$ cat config.mk
export PLATFORM = ihp-sg13g2
export DESIGN_NAME = multicycle_control_unit
export DESIGN_NICKNAME = d
export VERILOG_FILES = /design/src/rtl/multicycle_control_unit.sv
export SDC_FILE = /design/constraint.sdc
export NUM_CORES = 1
export LEC_CHECK = 0
export BUFFER_PORTS_ARGS = -buffer_cell sg13g2_buf_2
export CORE_AREA = 35 35 150 153
export DETAILED_ROUTE_END_ITERATION = 7
export DIE_AREA = 0 0 185 188
export PLACE_DENSITY = 0.79
export SYNTH_ARGS = -nofsm -noshare
export SYNTH_HDL_FRONTEND = slang
export SYNTH_SLANG_ARGS = --single-unit
$ cat constraint.sdc
create_clock -name clk -period 1.9 [get_ports clk]
set_input_delay 0.38 -clock clk [delete_from_list [all_inputs] [get_ports clk]]
set_output_delay 0.38 -clock clk [all_outputs]
set_load 0.1 [all_outputs]
$ cat src/rtl/multicycle_control_unit.sv
// Moore control FSM for a multi-cycle RV32I subset core sharing one memory port; lw 5, sw/ALU/jal 4, branch 3 cycles.
// Stalls in FETCH/MEMREAD/MEMWRITE until mem_ready; a programmable wait limit traps to HALT with mem_err.
module multicycle_control_unit #(
  parameter int MEM_TIMEOUT = 16,
  parameter int CNT_W       = 32
) (
  input  logic             clk,
  input  logic             rst,
  input  logic [6:0]       op,
  input  logic [2:0]       funct3,
  input  logic             funct7_5,
  input  logic             Zero,
  input  logic             mem_ready,
  output logic             mem_req,
  output logic             MemRead,
  output logic             MemWrite,
  output logic             AdrSrc,
  output logic             IRWrite,
  output logic             PCWrite,
  output logic             RegWrite,
  output logic [1:0]       ResultSrc,
  output logic [1:0]       ALUSrcA,
  output logic [1:0]       ALUSrcB,
  output logic [1:0]       ImmSrc,
  output logic [2:0]       ALUControl,
  output logic             illegal_op,
  output logic             mem_err,
  output logic [CNT_W-1:0] retired
);

  localparam logic [6:0] OP_LW  = 7'b0000011;
  localparam logic [6:0] OP_SW  = 7'b0100011;
  localparam logic [6:0] OP_R   = 7'b0110011;
  localparam logic [6:0] OP_I   = 7'b0010011;
  localparam logic [6:0] OP_BR  = 7'b1100011;
  localparam logic [6:0] OP_JAL = 7'b1101111;

  localparam logic [2:0] ALU_ADD = 3'b000;
  localparam logic [2:0] ALU_SUB = 3'b001;
  localparam logic [2:0] ALU_AND = 3'b010;
  localparam logic [2:0] ALU_OR  = 3'b011;
  localparam logic [2:0] ALU_SLT = 3'b101;

  // Wide enough to hold MEM_TIMEOUT itself, and at least one bit when the timeout is disabled.
  localparam int WAIT_W = $clog2(MEM_TIMEOUT + 2);

  typedef enum logic [3:0] {
    S_FETCH, S_DECODE, S_MEMADR, S_MEMREAD, S_MEMWB, S_MEMWRITE,
    S_EXECR, S_EXECI, S_ALUWB, S_JAL, S_BRANCH, S_HALT
  } state_t;

  typedef struct packed {
    logic       mem_req;
    logic       mem_read;
    logic       mem_write;
    logic       adr_src;
    logic       reg_write;
    logic [1:0] result_src;
    logic [1:0] alu_src_a;
    logic [1:0] alu_src_b;
  } ctrl_t;

  function automatic ctrl_t decode_ctrl(input state_t s);
    ctrl_t c;
    c = '0;
    case (s)
      S_FETCH: begin
        c.mem_req    = 1'b1;
        c.mem_read   = 1'b1;
        c.alu_src_b  = 2'b10;
        c.result_src = 2'b10;
      end
      S_DECODE: begin
        c.alu_src_a = 2'b01;
        c.alu_src_b = 2'b01;
      end
      S_MEMADR: begin
        c.alu_src_a = 2'b10;
        c.alu_src_b = 2'b01;
      end
      S_MEMREAD: begin
        c.mem_req  = 1'b1;
        c.mem_read = 1'b1;
        c.adr_src  = 1'b1;
      end
      S_MEMWRITE: begin
        c.mem_req   = 1'b1;
        c.mem_write = 1'b1;
        c.adr_src   = 1'b1;
      end
      S_MEMWB: begin
        c.result_src = 2'b01;
        c.reg_write  = 1'b1;
      end
      S_EXECR: c.alu_src_a = 2'b10;
      S_EXECI: begin
        c.alu_src_a = 2'b10;
        c.alu_src_b = 2'b01;
      end
      S_ALUWB: c.reg_write = 1'b1;
      S_JAL: begin
        c.alu_src_a = 2'b01;
        c.alu_src_b = 2'b10;
      end
      S_BRANCH: c.alu_src_a = 2'b10;
      default: c = '0;
    endcase
    return c;
  endfunction

  state_t            state_q, state_d;
  ctrl_t             ctrl_q, ctrl_d;
  logic [WAIT_W-1:0] wait_q, wait_d;
  logic [CNT_W-1:0]  retired_q, retired_d;
  logic              illegal_q, illegal_d;
  logic              mem_err_q, mem_err_d;

  logic [WAIT_W-1:0] wait_inc;
  logic              timeout_hit;
  logic              retire;
  logic              in_wait_state;

  always_comb begin
    wait_inc    = wait_q + WAIT_W'(1);
    // A same-cycle mem_ready always takes priority over the timeout.
    timeout_hit = (MEM_TIMEOUT != 0) && !mem_ready && (wait_inc == WAIT_W'(MEM_TIMEOUT));
    in_wait_state = (state_q == S_FETCH) || (state_q == S_MEMREAD) || (state_q == S_MEMWRITE);

    state_d   = state_q;
    illegal_d = illegal_q;
    mem_err_d = mem_err_q;
    retire    = 1'b0;

    case (state_q)
      S_FETCH: begin
        if (mem_ready) begin
          state_d = S_DECODE;
        end else if (timeout_hit) begin
          state_d   = S_HALT;
          mem_err_d = 1'b1;
        end
      end
      S_DECODE: begin
        case (op)
          OP_LW, OP_SW: state_d = S_MEMADR;
          OP_R:         state_d = S_EXECR;
          OP_I:         state_d = S_EXECI;
          OP_JAL:       state_d = S_JAL;
          OP_BR: begin
            if (funct3[2:1] == 2'b00) begin
              state_d = S_BRANCH;
            end else begin
              state_d   = S_HALT;
              illegal_d = 1'b1;
            end
          end
          default: begin
            state_d   = S_HALT;
            illegal_d = 1'b1;
          end
        endcase
      end
      S_MEMADR: state_d = op[5] ? S_MEMWRITE : S_MEMREAD;
      S_MEMREAD: begin
        if (mem_ready) begin
          state_d = S_MEMWB;
        end else if (timeout_hit) begin
          state_d   = S_HALT;
          mem_err_d = 1'b1;
        end
      end
      S_MEMWRITE: begin
        if (mem_ready) begin
          state_d = S_FETCH;
          retire  = 1'b1;
        end else if (timeout_hit) begin
          state_d   = S_HALT;
          mem_err_d = 1'b1;
        end
      end
      S_EXECR, S_EXECI, S_JAL: state_d = S_ALUWB;
      S_MEMWB, S_ALUWB, S_BRANCH: begin
        state_d = S_FETCH;
        retire  = 1'b1;
      end
      S_HALT:  state_d = S_HALT;
      default: state_d = S_HALT;
    endcase

    retired_d = retire ? retired_q + CNT_W'(1) : retired_q;

    // Restart the wait count on every state change so each access gets the full budget.
    if (state_d != state_q) begin
      wait_d = '0;
    end else if (in_wait_state && !mem_ready) begin
      wait_d = wait_inc;
    end else begin
      wait_d = wait_q;
    end

    ctrl_d = decode_ctrl(state_d);
  end

  always_ff @(posedge clk) begin
    if (rst) begin
      state_q   <= S_FETCH;
      ctrl_q    <= decode_ctrl(S_FETCH);
      wait_q    <= '0;
      retired_q <= '0;
      illegal_q <= 1'b0;
      mem_err_q <= 1'b0;
    end else begin
      state_q   <= state_d;
      ctrl_q    <= ctrl_d;
      wait_q    <= wait_d;
      retired_q <= retired_d;
      illegal_q <= illegal_d;
      mem_err_q <= mem_err_d;
    end
  end

  logic       run;
  logic [2:0] funct_alu;
  logic [2:0] alu_sel;
  logic [1:0] imm_sel;
  logic       pc_write;
  logic       ir_write;

  always_comb begin
    run = !rst;

    case (funct3)
      3'b000:  funct_alu = (op[5] && funct7_5) ? ALU_SUB : ALU_ADD;
      3'b010:  funct_alu = ALU_SLT;
      3'b110:  funct_alu = ALU_OR;
      3'b111:  funct_alu = ALU_AND;
      default: funct_alu = ALU_ADD;
    endcase

    case (state_q)
      S_EXECR, S_EXECI: alu_sel = funct_alu;
      S_BRANCH:         alu_sel = ALU_SUB;
      default:          alu_sel = ALU_ADD;
    endcase

    case (op)
      OP_SW:   imm_sel = 2'b01;
      OP_BR:   imm_sel = 2'b10;
      OP_JAL:  imm_sel = 2'b11;
      default: imm_sel = 2'b00;
    endcase

    ir_write = (state_q == S_FETCH) && mem_ready;
    pc_write = ir_write || (state_q == S_JAL) ||
               ((state_q == S_BRANCH) && (Zero ^ funct3[0]));

    mem_req    = run & ctrl_q.mem_req;
    MemRead    = run & ctrl_q.mem_read;
    MemWrite   = run & ctrl_q.mem_write;
    AdrSrc     = run & ctrl_q.adr_src;
    RegWrite   = run & ctrl_q.reg_write;
    IRWrite    = run & ir_write;
    PCWrite    = run & pc_write;
    ResultSrc  = run ? ctrl_q.result_src : 2'b00;
    ALUSrcA    = run ? ctrl_q.alu_src_a : 2'b00;
    ALUSrcB    = run ? ctrl_q.alu_src_b : 2'b00;
    ImmSrc     = run ? imm_sel : 2'b00;
    ALUControl = run ? alu_sel : 3'b000;
    illegal_op = run & illegal_q;
    mem_err    = run & mem_err_q;
    retired    = run ? retired_q : '0;
  end

endmodule

==> results of run 1 <==
flip-flops by register name, indices dropped and copies added (netlist names):
name	flops
retired_q	32
ctrl_q	11
state_q	4
wait_q	5
mem_err_q	1
illegal_q	1
layout make-up:
| type | count | area (µm²) |
|---|---|---|
| clock buffer | 9 | 131 |
| clock inverter | 2 | 10.9 |
| fill | 706 | 5060 |
| inverter | 23 | 132 |
| multi-input combinational | 311 | 3280 |
| sequential | 54 | 2660 |
| tie | 54 | 392 |
| timing repair buffer | 134 | 1340 |
what timing repair did:
action / in CTS / in global routing
endpoints found under the hold margin: 0 / 0
gates resized for setup: 8 / 7
hold buffers: 0 / 0
setup endpoints to repair: 2 / 2
setup buffers: 3 / 22
pin swaps: 4 / 6
through the flow:
step                      worst slack, ns  std cells
final                             -0.0332        587
after global placement             0.0735        551
after CTS                       -0.000474        565
after global routing               -0.149        587
after detailed placement           0.0406        551
after floorplan                   -0.0244        474
worst max-delay path: cells and delay by family:
family,cells,cell delay (ns)
simple gates,4,0.69
compound gates,2,0.29
buf+inv,2,0.19
synthesized netlist by cell type, drive strengths merged, types with 15 or more instances:
| cell type | count | area [µm²] |
|---|---|---|
| nand3 | 18 | 163 |
| nor2b | 42 | 403 |
| nor3 | 28 | 305 |
| nor4 | 16 | 196 |
| a21oi | 18 | 180 |
| buf | 32 | 383 |
| mux2 | 17 | 308 |
| inv | 23 | 132 |
| nand2 | 15 | 109 |
| xnor2 | 18 | 261 |
| o21ai | 18 | 163 |
| nor2 | 60 | 439 |
| dfrbpq | 54 | 2650 |
final timing paths:
check	startpoint	end	slack, ns	cells after the start
min	mem_err_q	mem_err_q	0.30	2
min reg2reg	mem_err_q	mem_err_q	0.30	2
max	op[5]	PCWrite	-0.03	8
max reg2reg	state_q[2]	ctrl_q[10]	0.05	16
cell families (layout without fill, tap and decap cells):
group	count (synthesis)	in the layout	synth area share (%)
flops	54	54	41.2
mux	17	17	4.81
simple gates	222	222	32.6
xor+xnor	23	23	5.21
compound gates	49	49	8.00
buf+inv	55	168	8.03
other cells	1	54	0.113
power by group through the flow:
| stage | combinational (mW) | sequential, mW | clock (mW) |
|---|---|---|---|
| 2_1_floorplan | 0.805 | 1.71 | 0 |
| 3_3_place_gp | 0.992 | 1.73 | 0 |
| 3_5_place_dp | 1.01 | 1.73 | 0 |
| 4_1_cts | 1.02 | 1.71 | 0.432 |
| 5_1_grt | 1.15 | 1.71 | 0.471 |
| 6_report | 1.08 | 1.71 | 0.412 |
metal layers:
| layer | routed length (µm) | up-vias |
|---|---|---|
| Metal2 | 7520 | 1500 |
| Metal5 | 0 | - |
| Metal3 | 5870 | 102 |
| Metal4 | 519 | 0 |
| Metal1 | - | 1759 |
==> results.toml, run 1 <==
[die]
nWellTaps = 0
die_h_um = 188
initial_utilization_pct = 49.3
die_w_um = 185
num_rows = 30
coreArea_um2 = 13000
dieArea_um2 = 34800
io_pins = 67

[critical_path]
end_kind = "output pin"
critPathMaxFanout = 5
crit_chain = "buf_2 -> nor2b_2 -> and4_1 -> o21ai_1 -> nor3_2 -> nand3_1 -> a21oi_2 -> buf_16"
slowest_delay_ns = 0.21
crit_path_top_delay_cell = "nor3_2"
arrival_ns = 1.55
cp_data_required_time_ns = 1.52
startpoint_type = "primary input"
crit_type = "primary input to output pin"

[run_status]
violations = "negative setup slack"
status = "complete, but fails checks"

[drt]
initialDrtViolationCount = 173
via_per_inst = 5.73
drcViolationCount = 0
wl_per_cell_um = 23.7
ant_nets = 0
drtPass1Iterations = 4
vias = 3361
wirelength_um = 13900

[global_route]
use_metal2_pct = 13.0
grt_pass1_vias = 3222
overflow = 0
metal3_usage_pct = 8.00
grt_use_metal4_pct = 0.0617
grt_pass1_wl_um = 20900
grt_max_degree = 9
busiest_layer = "Metal2"
grt_usage_pct = 5.14
antenna_found_initial = 0

[final_layout]
diodes = 0
drive_above_1_share_pct = 19.8
layout_commonest_cell = "buf_2"
final_cell_mix = "65 x buf_2, 61 x buf_1, 58 x nor2_1, 54 x tiehi, 47 x dfrbpq_1"
utilization_pct = 61.1
syn2layout_area_growth_pct = 23.9
fin_area_um2 = 7950
final_nets = 602

[clock_tree]
cts_tree = "done"
cts.path.max_buffers = 2
clk_pin_slew_worst_paths_ns = 0.05
ctsRootBufferMaster = "buf_4"
cts-buffers-inserted = 9
h-tree-depth = 3
clock_latency_ns = 0.23
cts.sinks = 54

[sta]
setup_viol = 2
hold_violations = 0
drv_fanout = 0
fin_ws_ns = -0.0332
whs_ns = 0.299
rsz0062_at_grt = "yes"
slew_violations = 0
fin_crit_sh_pct = 102
tightestPinTransition_ns = 0.340
fmax_ghz = 0.517
fin_crit_ns = 1.93
fin_setup_tns_ns = -0.0630
relSlewSlack_pct = 86.5
fin_skew_ns = 0.00371

[logic_synthesis]
syn_inst = 421
seq_area_frac_synth_pct = 41.2
yosys_most_used_dff = "dfrbpq_1"
ys_types = 37
netlist_area_um2 = 6410
yosysWarningCount = 1
ys_seq_elements = 54
avgSynthCellArea_um2 = 15.2

[placement]
port-buffer-count = 66
placed_area_um2 = 7580
place_hpwl_um = 11000
globalplace.congestion = 0.541

[power_and_ir_drop]
power.share.clock_pct = 12.9
pwr-share-seq_pct = 53.4
p_switching_uw = 938
leakagePower_nw = 356
cellPowerDensity_nw_per_um2 = 403
vdd_drop_max_uv = 4800
total_power_mw = 3.20
combPwrFrac_pct = 33.7
p_int_mw = 2.26
p_sw_share_pct = 29.3

[hold_path]
min_path_type = "register to register"

[job]
max_cap_violations = 0
Power figures use the tool's default switching activity.
==> run 2: changes to the inputs <==
--- a/config.mk
+++ b/config.mk
@@ -6,9 +6,9 @@
 export NUM_CORES = 1
 export LEC_CHECK = 0
 export BUFFER_PORTS_ARGS = -buffer_cell sg13g2_buf_2
-export CORE_AREA = 35 35 150 153
+export CORE_AREA = 35 35 167 138
 export DETAILED_ROUTE_END_ITERATION = 7
-export DIE_AREA = 0 0 185 188
+export DIE_AREA = 0 0 202 173
 export PLACE_DENSITY = 0.79
 export SYNTH_ARGS = -nofsm -noshare
 export SYNTH_HDL_FRONTEND = slang
==> results.toml, run 2 (synthesis gave the netlist of run 1 again) <==
[final_layout]
top_regs = "retired_q x32, ctrl_q x11, wait_q x5"
largest_register_ffs = 32
diodes = 0
fill_cells = 697
final_cell_mix = "69 x buf_2, 58 x nor2_1, 54 x tiehi, 48 x dfrbpq_1, 48 x buf_1"
syn2layout_area_growth_pct = 21.1
top_register = "retired_q"
drive_above_1_share_pct = 20.7
utilization_pct = 60.1
layout_commonest_cell = "buf_2"
final_nets = 591

[critical_path]
cp_data_required_time_ns = 1.52
crit_buf_inv = 1
crit_type = "register to output pin"
critPathMaxFanout = 7
slowest_delay_ns = 0.24
startpoint_type = "register"
crit_path_top_delay_cell = "dfrbpq_2"
end_kind = "output pin"
path_delay_family = "simple AND/OR/NAND/NOR gates"
arrival_ns = 1.49
crit_chain = "mux2_1 -> and3_1 -> a221oi_1 -> nand4_1 -> nor2_1 -> and2_2 -> buf_16"

[drt]
initialDrtViolationCount = 210
via_per_inst = 5.69
drcViolationCount = 0
wl_metal4_um = 517
wirelength_um = 14100
wirelength_metal2_um = 6640
wl_per_cell_um = 24.4
metal3_length_um = 6850
vias = 3276
drtPass1Iterations = 4
ant_nets = 0

[clock_tree]
clk_pin_slew_worst_paths_ns = 0.05
cts.path.max_buffers = 2
cts-buffers-inserted = 9
ctsHoldBuffers = 0
cts_tree = "done"
clock_latency_ns = 0.24
h-tree-depth = 3
cts.sinks = 54
ctsRootBufferMaster = "buf_4"

[global_route]
grt_max_degree = 9
grt_pass1_vias = 3231
grt_pass1_wl_um = 21400
antenna_found_initial = 0
overflow = 0
grt_usage_pct = 5.22

[sta]
fin_crit_sh_pct = 98.4
fin_crit_ns = 1.87
fin_setup_tns_ns = 0
tightestPinTransition_ns = 0.389
setup_viol = 0
relSlewSlack_pct = 84.5
drv_fanout = 0
hold_violations = 0
fin_skew_ns = 0.00495
fmax_ghz = 0.535
rsz0062_at_grt = "yes"
slew_violations = 0

[placement]
port-buffer-count = 66
place_hpwl_um = 11300
globalplace.congestion = 0.538

[power_and_ir_drop]
leakagePower_nw = 359
cellPowerDensity_nw_per_um2 = 416
total_power_mw = 3.23
vdd_drop_max_uv = 4490

[job]
max_cap_violations = 0

[die]
dieArea_um2 = 34900
die_w_um = 202
nWellTaps = 0
num_rows = 26
die_h_um = 173
initial_utilization_pct = 49.6
coreArea_um2 = 12900
io_pins = 67

[hold_path]
min_path_type = "register to register"

[run_status]
status = "completed"
==> run 2: cell count changes in the layout (fill, tap and decap cells not counted), sizes merged <==
cell	before	now
buf	143	132
==> run 2: routing by layer <==
layer | track usage (%) | up-vias | share of wire (%)
Metal4 | 0.0853 | 5 | 3.7
Metal1 | - | 1725 | -
Metal5 | 0 | - | 0.30
Metal3 | 9.35 | 95 | 49
Metal2 | 11.7 | 1451 | 47
==> run 2: final timing paths <==
check	from	end	slack, ns	cells after the start
worst min-delay path	illegal_q	illegal_q	0.30	2
worst min register to register	illegal_q	illegal_q	0.30	2
worst max-delay path	state_q[0]	IRWrite	0.03	7
worst max register to register	state_q[3]	retired_q[17]	0.18	8
==> run 2: area by class of cell <==
| type | instances | area, µm² | share of cell area, % |
|---|---|---|---|
| Multi-Input combinational cell | 311 | 3270 | 42.2 |
| Sequential cell | 54 | 2660 | 34.2 |
| Timing Repair Buffer | 123 | 1170 | 15.1 |
| Tie cell | 54 | 392 | 5.04 |
| Inverter | 23 | 132 | 1.70 |
| Clock buffer | 9 | 131 | 1.68 |
| Clock inverter | 2 | 10.9 | 0.140 |
==> run 2: power breakdown <==
| part | total [mW] | switching, mW | internal [mW] |
|---|---|---|---|
| Combinational | 1.09 | 0.672 | 0.420 |
| Clock | 0.426 | 0.248 | 0.178 |
| Sequential | 1.72 | 0.0387 | 1.68 |
| Total | 3.23 | 0.958 | 2.27 |
==> run 2: repair_timing <==
item,in CTS,in global routing
setup buffers,6,8
pin swaps,5,7
gates resized for setup,14,6
endpoints found under the setup margin,2,2
==> run 2: worst register-to-register path: stages (launching register included) <==
cell	delay (ns)
dfrbpq_2	0.23
buf_2	0.13
nor2b_2	0.18
nor2b_2	0.18
o21ai_1	0.23
buf_1	0.20
nor4_1	0.25
xnor2_1	0.14
nor2_1	0.05
==> run 2: per-stage QoR <==
step / setup slack (ns) / cells / hold slack (ns) / area (µm²)
after global placement: 0.0521 / 551 / 0.286 / 7470
after floorplan: -0.0244 / 474 / 0.273 / 6810
final: 0.0301 / 576 / 0.300 / 7770
after global routing: -0.105 / 576 / 0.313 / 7770
after detailed placement: -0.0171 / 551 / 0.286 / 7470
after CTS: 0.000228 / 568 / 0.302 / 7680
